### config.mk
export PLATFORM = asap7
export DESIGN_NAME = muldiv_unit
export DESIGN_NICKNAME = d
export VERILOG_FILES = /design/src/rtl/muldiv_unit.sv
export SDC_FILE = /design/constraint.sdc
export NUM_CORES = 1
export LEC_CHECK = 0
export ABC_AREA = 1
export ABC_CLOCK_PERIOD_IN_PS = 570
export BUFFER_PORTS_ARGS = -buffer_cell BUFx2_ASAP7_75t_R
export CORE_AREA = 2 2 25.9 32.1
export CORNER = TC
export CTS_BUF_LIST = BUFx8_ASAP7_75t_R BUFx16f_ASAP7_75t_R
export CTS_CLUSTER_DIAMETER = 5
export CTS_CLUSTER_SIZE = 24
export DETAILED_ROUTE_END_ITERATION = 6
export DIE_AREA = 0 0 27.9 34.1
export SLEW_MARGIN = 0
export SYNTH_ARGS = -nofsm -noshare
export SYNTH_HDL_FRONTEND = slang
export SYNTH_SLANG_ARGS = --single-unit
### constraint.sdc
# times in ps, capacitances in fF
create_clock -name clk -period 570 [get_ports clk]
set_input_delay 57 -clock clk [delete_from_list [all_inputs] [get_ports clk]]
set_output_delay 57 -clock clk [all_outputs]
set_load 3 [all_outputs]
### src/rtl/muldiv_unit.sv
// muldiv_unit: iterative MULT/MULTU/DIV/DIVU engine that owns the HI/LO registers.
// A single shared accumulator is used for both operations. Multiply adds the
// multiplicand and shifts right; divide shifts left and does a restoring
// trial subtract. Signed operations run on magnitudes, and the sign is
// corrected in FINISH.
//
// state  | meaning
// IDLE   | waiting for start; MTHI/MTLO writes honoured
// CALC   | WIDTH shift/add or shift/subtract steps
// FINISH | sign fixup, HI/LO update, done/divzero pulse
module muldiv_unit #(
  parameter int WIDTH = 32
) (
  input  logic             clk,
  input  logic             reset_n,
  input  logic             start,
  input  logic [1:0]       op,
  input  logic [WIDTH-1:0] a,
  input  logic [WIDTH-1:0] b,
  input  logic             hi_we,
  input  logic             lo_we,
  input  logic [WIDTH-1:0] wdata,
  output logic             busy,
  output logic             done,
  output logic             divzero,
  output logic [WIDTH-1:0] hi,
  output logic [WIDTH-1:0] lo
);

  localparam logic [1:0] IDLE   = 2'd0;
  localparam logic [1:0] CALC   = 2'd1;
  localparam logic [1:0] FINISH = 2'd2;

  localparam int CW = 6;

  logic [1:0]         state_q, state_d;
  logic [CW-1:0]      cnt_q, cnt_d;
  logic [2*WIDTH:0]   acc_q, acc_d;
  logic [WIDTH-1:0]   opnd_q, opnd_d;
  logic               is_div_q, is_div_d;
  logic               neg_q, neg_d;
  logic               sa_q, sa_d;
  logic               dz_q, dz_d;
  logic [WIDTH-1:0]   hi_q, hi_d;
  logic [WIDTH-1:0]   lo_q, lo_d;
  logic               done_q, done_d;
  logic               divzero_q, divzero_d;

  logic               signed_op, sa, sb;
  logic [WIDTH-1:0]   abs_a, abs_b;
  logic [WIDTH:0]     mul_sum;
  logic [2*WIDTH:0]   mul_step;
  logic [WIDTH:0]     div_rem_sh, div_diff;
  logic               div_ok;
  logic [2*WIDTH:0]   div_step;
  logic [2*WIDTH-1:0] prod, prod_fix;
  logic [WIDTH-1:0]   quo, rem;

  // One datapath step for each operation, plus the signed operand and result fixups
  always_comb begin
    signed_op  = ~op[0];
    sa         = signed_op & a[WIDTH-1];
    sb         = signed_op & b[WIDTH-1];
    abs_a      = sa ? (~a + 1'b1) : a;
    abs_b      = sb ? (~b + 1'b1) : b;

    // acc_q[2*WIDTH] holds the add carry; it is always shifted back out as zero
    mul_sum    = acc_q[2*WIDTH:WIDTH] + (acc_q[0] ? {1'b0, opnd_q} : '0);
    mul_step   = {1'b0, mul_sum, acc_q[WIDTH-1:1]};

    // The remainder, shifted left, takes in the next dividend bit
    div_rem_sh = acc_q[2*WIDTH-1:WIDTH-1];
    div_diff   = div_rem_sh - {1'b0, opnd_q};
    div_ok     = (div_rem_sh >= {1'b0, opnd_q});
    div_step   = div_ok ? {div_diff, acc_q[WIDTH-2:0], 1'b1}
                        : {div_rem_sh, acc_q[WIDTH-2:0], 1'b0};

    prod       = acc_q[2*WIDTH-1:0];
    prod_fix   = neg_q ? (~prod + 1'b1) : prod;
    quo        = acc_q[WIDTH-1:0];
    rem        = acc_q[2*WIDTH-1:WIDTH];
  end

  // Next-state logic for the FSM, the datapath and HI/LO
  always_comb begin
    state_d   = state_q;
    cnt_d     = cnt_q;
    acc_d     = acc_q;
    opnd_d    = opnd_q;
    is_div_d  = is_div_q;
    neg_d     = neg_q;
    sa_d      = sa_q;
    dz_d      = dz_q;
    hi_d      = hi_q;
    lo_d      = lo_q;
    done_d    = 1'b0;
    divzero_d = 1'b0;

    case (state_q)
      IDLE: begin
        if (hi_we) hi_d = wdata;
        if (lo_we) lo_d = wdata;
        if (start) begin
          is_div_d = op[1];
          neg_d    = sa ^ sb;
          sa_d     = sa;
          dz_d     = op[1] & (b == '0);
          cnt_d    = '0;
          if (op[1]) begin
            acc_d  = {{(WIDTH+1){1'b0}}, abs_a};
            opnd_d = abs_b;
          end else begin
            acc_d  = {{(WIDTH+1){1'b0}}, abs_b};
            opnd_d = abs_a;
          end
          state_d = CALC;
        end
      end
      CALC: begin
        acc_d = is_div_q ? div_step : mul_step;
        cnt_d = cnt_q + 1'b1;
        if (cnt_q == CW'(WIDTH-1)) state_d = FINISH;
      end
      FINISH: begin
        if (is_div_q) begin
          if (!dz_q) begin
            lo_d = neg_q ? (~quo + 1'b1) : quo;
            hi_d = sa_q  ? (~rem + 1'b1) : rem;
          end
        end else begin
          hi_d = prod_fix[2*WIDTH-1:WIDTH];
          lo_d = prod_fix[WIDTH-1:0];
        end
        done_d    = 1'b1;
        divzero_d = is_div_q & dz_q;
        state_d   = IDLE;
      end
      default: state_d = IDLE;
    endcase
  end

  // State registers; reset drops any in-flight operation and clears HI/LO
  always_ff @(posedge clk or negedge reset_n) begin
    if (!reset_n) begin
      state_q   <= IDLE;
      cnt_q     <= '0;
      acc_q     <= '0;
      opnd_q    <= '0;
      is_div_q  <= 1'b0;
      neg_q     <= 1'b0;
      sa_q      <= 1'b0;
      dz_q      <= 1'b0;
      hi_q      <= '0;
      lo_q      <= '0;
      done_q    <= 1'b0;
      divzero_q <= 1'b0;
    end else begin
      state_q   <= state_d;
      cnt_q     <= cnt_d;
      acc_q     <= acc_d;
      opnd_q    <= opnd_d;
      is_div_q  <= is_div_d;
      neg_q     <= neg_d;
      sa_q      <= sa_d;
      dz_q      <= dz_d;
      hi_q      <= hi_d;
      lo_q      <= lo_d;
      done_q    <= done_d;
      divzero_q <= divzero_d;
    end
  end

  assign busy    = (state_q != IDLE);
  assign done    = done_q;
  assign divzero = divzero_q;
  assign hi      = hi_q;
  assign lo      = lo_q;

endmodule

Word-level counts from Yosys, hierarchy flattened
Cells that the tools add are included.

storage, ports and cells
  logic and storage cells = 77
  register bits = 175
  input bits = 103
  output and inout port bits = 67

operators by class
  $lt $le $gt $ge = 1
  $add $sub $neg = 8
  mux-type cells = 27
  reductions and logical operators = 10
  equality and inequality tests = 8
  bitwise logic cells = 11

operator list
  operator                                              count
  2-to-1 mux 32 bit                                     13
  2-to-1 mux 65 bit                                     3
  case mux 65 bit (2 select lines)                      1
  adder 32 x 1 -> 32 bit (second input constant)        4
  inverter 32 bit                                       4
  case mux 32 bit (2 select lines)                      2
  adder 64 x 1 -> 64 bit (second input constant)        1
  2-to-1 mux 64 bit                                     1
  inverter 64 bit                                       1
  adder 33 x 32 -> 33 bit                               1
  >= comparator 33 x 32 -> 1 bit                        1
  subtractor 33 x 32 -> 33 bit                          1
  logical NOT 32 bit                                    1
  case mux 6 bit (2 select lines)                       1
  inequality test 2 bit (second input constant)         4
  adder 6 x 1 -> 6 bit (second input constant)          1
  equality test 6 x 5 -> 1 bit (second input constant)  1
  2-to-1 mux 6 bit                                      1
  AND reduction 2 bit                                   3
  AND reduction 3 bit                                   2
  nonzero test 2 bit                                    3
  bitwise AND 1 bit                                     4
  2-to-1 mux 2 bit                                      2
  case mux 2 bit (2 select lines)                       1
  7 further kinds                                       8

Depth between registers and ports, before layout
Gate-level depths: netlist of the first run.

  word-level depth = 6
  mapped depth = 16
  gate-level depth less buffers = 15

Worst setup path after synthesis of the first run
Ideal clock, no wire load.

  kind = register to register
  from = register acc_q[31]
  to = register acc_q[57]
  cell stages (with the launch flop) = 14
  path slack = 165.3 ps
  buffers on the path = 1
  arrival time = 376.4 ps
  clock period less this slack = 404.7 ps
  cells stage by stage = DFFASRHQNx1 > NAND2x1 > INVx1 > FAx1 > NAND2x1 > AOI21x1 > NAND2x2 > AOI21x1 > OAI21x1 > NAND3x1 > BUFx2 > OA21x2 > AOI21x1 > OAI21x1

between the ends
  longest elaborated chain between the ends = 4

RTL lines
  item                                                                            line    text
  start, declared                                                                 38      logic [2*WIDTH:0] acc_q, acc_d;
  start signal, assigned                                                          147     acc_q <= '0;
  start signal, assigned                                                          160     acc_q <= acc_d;
  subtractor 33 x 32 -> 33 bit or >= comparator 33 x 32 -> 1 bit (tied branches)  73, 74
  2-to-1 mux 65 bit (*)                                                           75      div_step = div_ok ? {div_diff, acc_q[WIDTH-2:0], 1'b1}
  2-to-1 mux 65 bit (*)                                                           120     acc_d = is_div_q ? div_step : mul_step;
  case mux 65 bit (2 select lines) (*)                                            99      case (state_q)

Every way passes the cells marked *; elsewhere a longest branch is shown, timed or not.
A chain may end at the register's enable or synchronous reset.

Worst setup path after layout of the first run
  from = register opnd_q[0]
  to = register acc_q[41]

between the ends
  longest elaborated chain between the ends = 4

RTL lines
  item                                                          line    text
  start, declared                                               39      logic [WIDTH-1:0] opnd_q, opnd_d;
  start signal, assigned                                        161     opnd_q <= opnd_d;
  2-to-1 mux 32 bit, or another cell as far along               68      mul_sum = acc_q[2*WIDTH:WIDTH] + (acc_q[0] ? {1'b0, opnd_q} : '0);
  adder 33 x 32 -> 33 bit or 2-to-1 mux 65 bit (tied branches)  68, 75
  2-to-1 mux 65 bit (*)                                         120
  case mux 65 bit (2 select lines) (*)                          99

Marked as above.

==> results of run 1 <==
[flip-flops by register name, indices dropped and copies added (netlist names)]
register	cells
lo	32
is_div_q	1
sa_q	1
neg_q	1
done	1
hi	32
dz_q	1
state_q	2
opnd_q	32
divzero	1
cnt_q	6
acc_q	65
[layout make-up]
| type | instances | area, um^2 |
|---|---|---|
| fillers | 3949 | 361 |
| multi-input cells | 2020 | 219 |
| well taps | 220 | 6.42 |
| clock buffers | 18 | 5.48 |
| flip-flops and latches | 175 | 66.3 |
| inverters | 485 | 21.5 |
| clock inverters | 14 | 3.40 |
| tie cells | 175 | 7.65 |
| repair buffers | 221 | 17.0 |
[how the worst max path moves through the flow]
stage	to	slack [ps]	depth (start not counted)
after floorplan	acc_q[57]	165	13
after detailed placement	acc_q[60]	87	14
after global routing	acc_q[43]	56	15
after CTS	acc_q[43]	82	15
final	acc_q[41]	74	15
after global placement	acc_q[43]	93	15
[critical path, cell delays in order (launching register included)]
cell and delay [ps]:
DFFASRHQNx1 78, INVx1 20, NAND2x1 16, INVx1 20, FAx1 36, NAND2x1 28
AOI21x1 20, NAND2x2 21, AOI21x1 20, OAI21x1 28, NAND2x2 17, NOR2x2 55
BUFx3 48, AO21x1 24, NOR2x1 13, OAI22x1 14
[synthesized netlist by cell type, types with 7 or more instances]
cell type	instances	area, um^2
XNOR2x2	39	6.25
OR4x1	7	0.714
NOR2x2	16	2.33
AOI221x1	15	3.06
BUFx3	18	1.57
OA22x2	11	1.60
AOI21x1	251	29.3
NAND2x1	275	24.1
AO21x1	169	14.8
AND4x1	15	1.53
BUFx6f	18	2.62
AO221x1	32	4.67
OR3x1	69	6.04
BUFx2	87	6.34
INVx2	10	0.583
NAND3x1	49	7.86
OAI22x1	22	3.21
OA21x2	124	12.7
AOI211x1	11	1.92
AOI22x1	42	6.12
AND2x2	137	12.0
NOR2x1	290	25.4
OAI21x1	222	25.9
BUFx4f	7	0.816
AND3x1	66	5.77
NOR3x1	18	2.89
NAND2x2	36	5.25
XOR2x2	70	11.2
DFFASRHQNx1	175	66.3
INVx1	474	20.7
OR2x2	10	0.875
[metal layers]
metal  GRT usage [%]  routed length [um]
M2              25.7                3310
M6                 0                   0
M4              3.20                 962
M7                 0                   0
M3              25.2                4810
M5              3.53                 404
[metrics by stage]
stage / cell area [um^2] / power [mW]
6_report: 346 / 4.85
5_1_grt: 346 / 5.02
4_1_cts: 346 / 4.83
3_5_place_dp: 337 / 4.40
3_3_place_gp: 337 / 4.37
2_1_floorplan: 326 / 3.92
[power by group through the flow]
| stage | clock network [mW] | logic [mW] | registers, mW |
|---|---|---|---|
| 3_3_place_gp | 0 | 3.51 | 0.860 |
| 3_5_place_dp | 0 | 3.53 | 0.862 |
| 6_report | 0.426 | 3.57 | 0.861 |
| 5_1_grt | 0.441 | 3.71 | 0.870 |
| 2_1_floorplan | 0 | 3.17 | 0.746 |
| 4_1_cts | 0.428 | 3.54 | 0.854 |
[kinds of logic (layout without fill, tap and decap cells)]
kind of cell | after synthesis | after routing
and+or+nand+nor | 995 | 995
AOI/OAI and AO/OA | 907 | 907
buffers and inverters | 618 | 738
DFF | 175 | 175
xor gates and xnor gates | 111 | 111
adders and majority gates | 7 | 7
other | 1 | 175
[timing repair]
action | in CTS | in global routing
hold buffers | 9 | 0
endpoints found under the setup margin | 0 | 0
endpoints found under the hold margin | 36 | 0
==> flow_summary.ini, run 1 <==
[sta]
rsz0062_at_grt = no
fin_crit_ps = 496
setup_violations = 0
maxClockFrequency_ghz = 2.01
tightest_slew_ps = 282
fin_crit_sh_pct = 87.1
maxSlewHeadroom_pct = 11.9
fin_ws_ps = 73.5
fin_setup_tns_ps = 0
fin_skew_ps = 18.5
drv_slew = 0
holdWs_ps = 3.31
hold_viol_final = 0

[logic_synthesis]
synthSimpleGateAreaFrac_pct = 30.0
synthAdderAreaFrac_pct = 0.334
synth-compound-area-share_pct = 32.7
syn_inst = 2814
postSynthRegisterBits = 175
yosysSeqAreaShare_pct = 20.8
ys.flop_type = DFFASRHQNx1
synth.distinct_cells = 43
yosys_warnings = 1
syn_avg_cell_area_um2 = 0.113
async_flop_share_pct = 100
synth-xor-area-share_pct = 5.60
syn_area_um2 = 318
synth_comb_area_leader = compound AO/OA/AOI/OAI gates

[floorplan]
fp.coreArea_um2 = 707
dieArea_um2 = 951
rows = 110
fp.dieW_um = 27.9
start_util_pct = 45.0
die_h_um = 34.1
io_pins = 170

[cts]
clk_pin_slew_ps = 17
cts_tree = done
htreeDepth = 4
clkSinkCount = 175
cts-buffers-inserted = 17
post-cts-setup-buffer-count = 0
cts_root_buf = BUFx8
clk_path_buf_depth = 2
cts_resized = 0
clock_latency_ps = 94

[min_path]
hold_end = hi[27]
min_path_type = in2reg
whs_path_depth = 4
hold_start = wdata[27]

[routing]
wire_per_inst_um = 2.85
routed_wl_mm = 9.49
vias = 25800
via_per_inst = 7.77
drt_iter0_drc = 362
drc_errors = 0
dr.pass1.iters = 4
drtAntennaViolNets = 0

[power]
sw_frac_of_total_pct = 55.0
p_leak_nw = 245
switchingPower_mw = 2.67
combPwrFrac_pct = 73.5
power_frac_seq_pct = 17.7
powerDensity_nw_per_um2 = 14000
ir_worst_vdd_mv = 4.35
p_int_mw = 2.18
clockPowerShare_pct = 8.8

[global_routing]
grt_use_total_pct = 11.9
grt_max_degree = 81
overflow = 0
grt_pass1_vias = 23200
grt_pass1_wl_mm = 13.9

[final_layout]
diodes = 0
final_layout_size_suffix_gt1_share_pct = 23.2
nets = 3200
stdcell_count = 3328
final_cell_mix = INVx1 (470), NOR2x1 (290), NAND2x1 (275)
syn_to_final_growth_pct = 8.82
fin_util_pct = 49.0
final_common_cell = INVx1

[setup_path]
reg2reg_from = opnd_q[0]
timing.rr.end = acc_q[41]
reg2reg_depth = 15
crit_path_end_kind = flip-flop
path_class = reg2reg
critPathLaunch = opnd_q[0]
worstPathMaxFanout = 18
cp-start-kind = flip-flop
crit_required_ps = 625
worstPathArrival_ps = 551
rrSetupSlack_ps = 74

[placed_design]
dp_hpwl_mm = 7.84
globalplace.congestion = 0.640
dp.cells = 3287
place_ws_ps = 86.7
port_buffers = 169

[outcome]
status = completed

[run]
max-cap-violations = 0
(Power assumes the default switching activity.)
==> run 2, diff against run 1 <==
Settings changed: CELL_PAD_IN_SITES_DETAIL_PLACEMENT set to 1, CELL_PAD_IN_SITES_GLOBAL_PLACEMENT set to 2, CORE_AREA 2 2 25.9 32.1 to 2 2 29.4 29.6, DIE_AREA 0 0 27.9 34.1 to 0 0 31.4 31.6, PLACE_DENSITY_LB_ADDON set to 0.1.
==> run 2 against run 1 <==
Die area up 4.3%. Sequential power about the same. Non-clock buffer count up 5. Fmax up 1.4%. Sequential share of layout area down 0.079 points. Clock skew down 6.4 ps. Cell area up 0.41%. Largest cell class unchanged. Largest power group unchanged.
==> flow_summary.ini, run 2 (synthesized netlist as in run 1, its figures left out) <==
[outcome]
status = completed

[setup_path]
cp-start-kind = flip-flop
worstPathMaxFanout = 25
worstPathArrival_ps = 549
crit_required_ps = 630
crit_path_end_kind = flip-flop
path_class = reg2reg

[routing]
via_per_inst = 7.76
dr.pass1.iters = 4
wire_per_inst_um = 3.06
drtAntennaViolNets = 0
drc_errors = 0
drt_iter0_drc = 488
vias = 26100
routed_wl_mm = 10.3

[final_layout]
largest-register = acc_q
stdcell_count = 3366
largest_reg_flops = 65
final_cell_mix = INVx1 (470), NOR2x1 (290), NAND2x1 (275)
nets = 3205
final_common_cell = INVx1
diodes = 0
final_layout_size_suffix_gt1_share_pct = 23.3
syn_to_final_growth_pct = 9.27

[global_routing]
grt_use_total_pct = 12.2
use_m4_pct = 3.38
use_m2_pct = 29.4
grt_pass1_vias = 23800
grt_max_degree = 80
grt_pass1_wl_mm = 14.9
top_usage_layer = M2
use_m3_pct = 24.4
overflow = 0

[floorplan]
io_pins = 170
start_util_pct = 42.7
fp.dieW_um = 31.4
rows = 101
dieArea_um2 = 992
fp.coreArea_um2 = 745
die_h_um = 31.6

[cts]
clkSinkCount = 175
cts_resized = 0
clk_path_buf_depth = 2
htreeDepth = 4
clock_latency_ps = 88
cts_root_buf = BUFx8
clk_pin_slew_ps = 17
cts_tree = done
cts-buffers-inserted = 17

[run]
max-cap-violations = 0

[sta]
setup_violations = 0
holdWs_ps = 7.45
tightest_slew_ps = 270
fin_setup_tns_ps = 0
maxSlewHeadroom_pct = 15.6
fin_skew_ps = 12.1
fin_ws_ps = 80.5
drv_slew = 0
rsz0062_at_grt = no
fin_crit_sh_pct = 85.9
hold_viol_final = 0
fin_crit_ps = 490
maxClockFrequency_ghz = 2.04

[power]
powerDensity_nw_per_um2 = 14000
p_total_mw = 4.88
ir_worst_vdd_mv = 5.80
p_leak_nw = 246

[placed_design]
globalplace.congestion = 0.616
dp_hpwl_mm = 8.56
place_ws_ps = 88.5
dp.cells = 3325
port_buffers = 169

[min_path]
min_path_type = in2reg
[run 2: per-layer routing]
layer | part of all wire (%) | vias up | routed length [um]
M3 | 48 | 1380 | 4910
M4 | 9.1 | 150 | 936
M2 | 41 | 15000 | 4200
M6 | 0 | 0 | 0
M1 | - | 9589 | -
M5 | 2.4 | 0 | 242
M7 | 0 | - | 0
[run 2: area by class of cell]
class,count,area [um^2]
clock buffers,17,5.31
tie cells,175,7.65
repair buffers,226,17.6
inverters,485,21.5
well taps,253,7.38
multi-input cells,2020,219
clock inverters,15,3.43
flip-flops and latches,175,66.3
fillers,5413,397
[run 2: through the flow]
stage                     util, %  cell area (um^2)
after CTS                    46.7               348
after detailed placement     45.4               338
final                        46.7               348
after global placement       45.4               338
after floorplan                 -               326
after global routing         46.7               348
[run 2: power breakdown]
group | internal (mW) | switching, mW | total, mW
clock network | 0.220 | 0.199 | 0.419
registers | 0.608 | 0.255 | 0.862
logic | 1.35 | 2.25 | 3.60
[run 2: timing repair]
item	in CTS	in global routing
endpoints found under the hold margin	20	0
endpoints found under the setup margin	0	0
setup buffers	0	0
hold buffers	9	0
[run 2: final timing paths]
check,depth (start not counted),slack [ps],endpoint,startpoint
worst max-delay path,15,80,acc_q[48],opnd_q[0]
worst min-delay path,3,7,opnd_q[16],b[16]
worst max register to register,15,80,acc_q[48],opnd_q[0]
worst min register to register,1,58,lo[8],lo[8]
max in group asynchronous,3,466,hi[4],reset_n
min in group asynchronous,3,13,acc_q[61],reset_n
[run 2: critical path: stages, from the launching register on]
cell and delay [ps]:
DFFASRHQNx1 76, INVx1 19, NAND2x1 16, INVx1 19, FAx1 36, NAND2x1 29, AOI21x1 21, NAND2x2 21
AOI21x1 19, OAI21x1 27, NAND2x2 16, NOR2x2 64, BUFx3 47, OR3x1 20, NAND2x1 11, OAI21x1 14
==> run 3, diff against run 2 <==
Settings changed: PLACE_DENSITY set to 0.95, PLACE_DENSITY_LB_ADDON 0.1 to not set.
==> run 3 against run 2 <==
Setup slack lost 2.9 ps. Die area did not move. Combinational power is essentially flat. Sequential power hardly changed. Fmax decreased by 0.58%. Routed wire length is 4.0% lower. Total power about the same. Clock power rose by 1%. Non-clock buffer count decreased by 3. Critical path depth did not move. Largest power group unchanged. Highest routed layer is now M7.
==> flow_summary.ini, run 3 (synthesized netlist as in run 1, its figures left out) <==
[power]
p_leak_nw = 246
powerDensity_nw_per_um2 = 14000
p_total_mw = 4.88
ir_worst_vdd_mv = 4.49

[routing]
drtAntennaViolNets = 0
dr.pass1.iters = 4
drt_iter0_drc = 450
routed_wl_mm = 9.88
via_per_inst = 7.80
vias = 26200
wire_per_inst_um = 2.94
drc_errors = 0

[placed_design]
port_buffers = 169
globalplace.congestion = 0.649
dp_hpwl_mm = 8.26

[global_routing]
grt_pass1_vias = 24100
grt_pass1_wl_mm = 14.5
overflow = 0
grt_use_total_pct = 11.7
grt_max_degree = 78

[sta]
tightest_slew_ps = 307
maxClockFrequency_ghz = 2.03
holdWs_ps = 9.25
fin_setup_tns_ps = 0
fin_crit_sh_pct = 86.4
hold_viol_final = 0
drv_slew = 0
fin_crit_ps = 492
maxSlewHeadroom_pct = 4.03
fin_skew_ps = 8.78
rsz0062_at_grt = no
setup_violations = 0

[setup_path]
critPathBufInv = 3
crit_chain = INVx1 -> NAND2x1 -> INVx1 -> FAx1 -> NAND2x1 -> AOI21x1 -> NAND2x2 -> AOI21x1 -> OAI21x1 -> NAND2x2 -> NOR2x2 -> BUFx3 -> AO21x1 -> NOR2x1 -> OAI22x1
worstPathMaxFanout = 22
cp-start-kind = flip-flop
critPathTopFamily = simple AND/OR/NAND/NOR gates
cpPeakStageDelay_ps = 76
crit_required_ps = 628
path_class = reg2reg
crit_path_end_kind = flip-flop
worstPathArrival_ps = 551
worst_path_max_delay_cell = DFFASRHQNx1

[cts]
cts-buffers-inserted = 17
clk_pin_slew_ps = 17
cts_root_buf = BUFx8
cts_tree = done
htreeDepth = 4
clkSinkCount = 175
clock_latency_ps = 86
clk_path_buf_depth = 2

[final_layout]
fin_util_pct = 46.6
final_layout_size_suffix_gt1_share_pct = 23.2
final_cell_mix = INVx1 (470), NOR2x1 (290), NAND2x1 (275)
diodes = 0
nets = 3202
largest_reg_flops = 65
largest-register = acc_q
syn_to_final_growth_pct = 9.20
final_common_cell = INVx1

[outcome]
status = completed

[floorplan]
dieArea_um2 = 992
rows = 101
start_util_pct = 42.7
fp.dieW_um = 31.4
die_h_um = 31.6
fp.coreArea_um2 = 745
io_pins = 170

[run]
max-cap-violations = 0

[min_path]
min_path_type = in2reg
## run 3: cell types whose count changed in the layout (fill, tap and decap cells not counted), sizes merged
cell  change
BUF       -3
## run 3: worst paths after layout
kind / cells past startpoint / slack [ps] / endpoint / start
max: 15 / 78 / acc_q[45] / opnd_q[0]
min reg2reg: 1 / 58 / lo[11] / lo[11]
max in group asynchronous: 4 / 441 / lo[29] / reset_n
min in group asynchronous: 3 / 14 / acc_q[15] / reset_n
min: 4 / 9 / hi[24] / wdata[24]
max reg2reg: 15 / 78 / acc_q[45] / opnd_q[0]
## run 3: timing repair
action,CTS,global route
resized for setup,0,0
hold endpoints to repair,48,0
setup buffers,0,0
hold buffers,9,0
## run 3: per-stage QoR
stage | instance area, um^2 | worst slack (ps) | instances
2_1_floorplan | 326 | 165 | 2988
3_3_place_gp | 338 | 97.2 | 3322
3_5_place_dp | 338 | 90.6 | 3322
4_1_cts | 348 | 84.9 | 3363
5_1_grt | 348 | 62.6 | 3363
6_report | 348 | 77.6 | 3363
## run 3: final cells by class
class / count / area (um^2)
tie: 175 / 7.65
sequential: 175 / 66.3
inverter: 485 / 21.5
multi-input combinational: 2020 / 219
fill: 5251 / 398
clock buffer: 17 / 5.31
timing repair buffer: 223 / 17.2
tap: 253 / 7.38
clock inverter: 15 / 3.59
## run 3: metal layers
layer | GRT usage, % | vias up | wire length [um]
M2 | 26.7 | 14800 | 3610
M5 | 2.57 | 2 | 284
M7 | 0.0783 | - | 7
M1 | - | 9585 | -
M6 | 0 | 2 | 0
M3 | 24.3 | 1687 | 4900
M4 | 3.22 | 199 | 1080
## run 3: worst reg2reg max path, stage by stage (launching register included)
cell         delay (ps)
DFFASRHQNx1          76
INVx1                20
NAND2x1              17
INVx1                20
FAx1                 39
NAND2x1              29
AOI21x1              20
NAND2x2              20
AOI21x1              18
OAI21x1              27
NAND2x2              17
NOR2x2               43
BUFx3                64
AO21x1               31
NOR2x1               13
OAI22x1              14
## run 3: report_power, final
group	internal [mW]	leakage, nW	switching, mW
sequential	0.608	31.1	0.256
combinational	1.35	203	2.25
clock	0.223	11.3	0.201
total	2.18	246	2.70
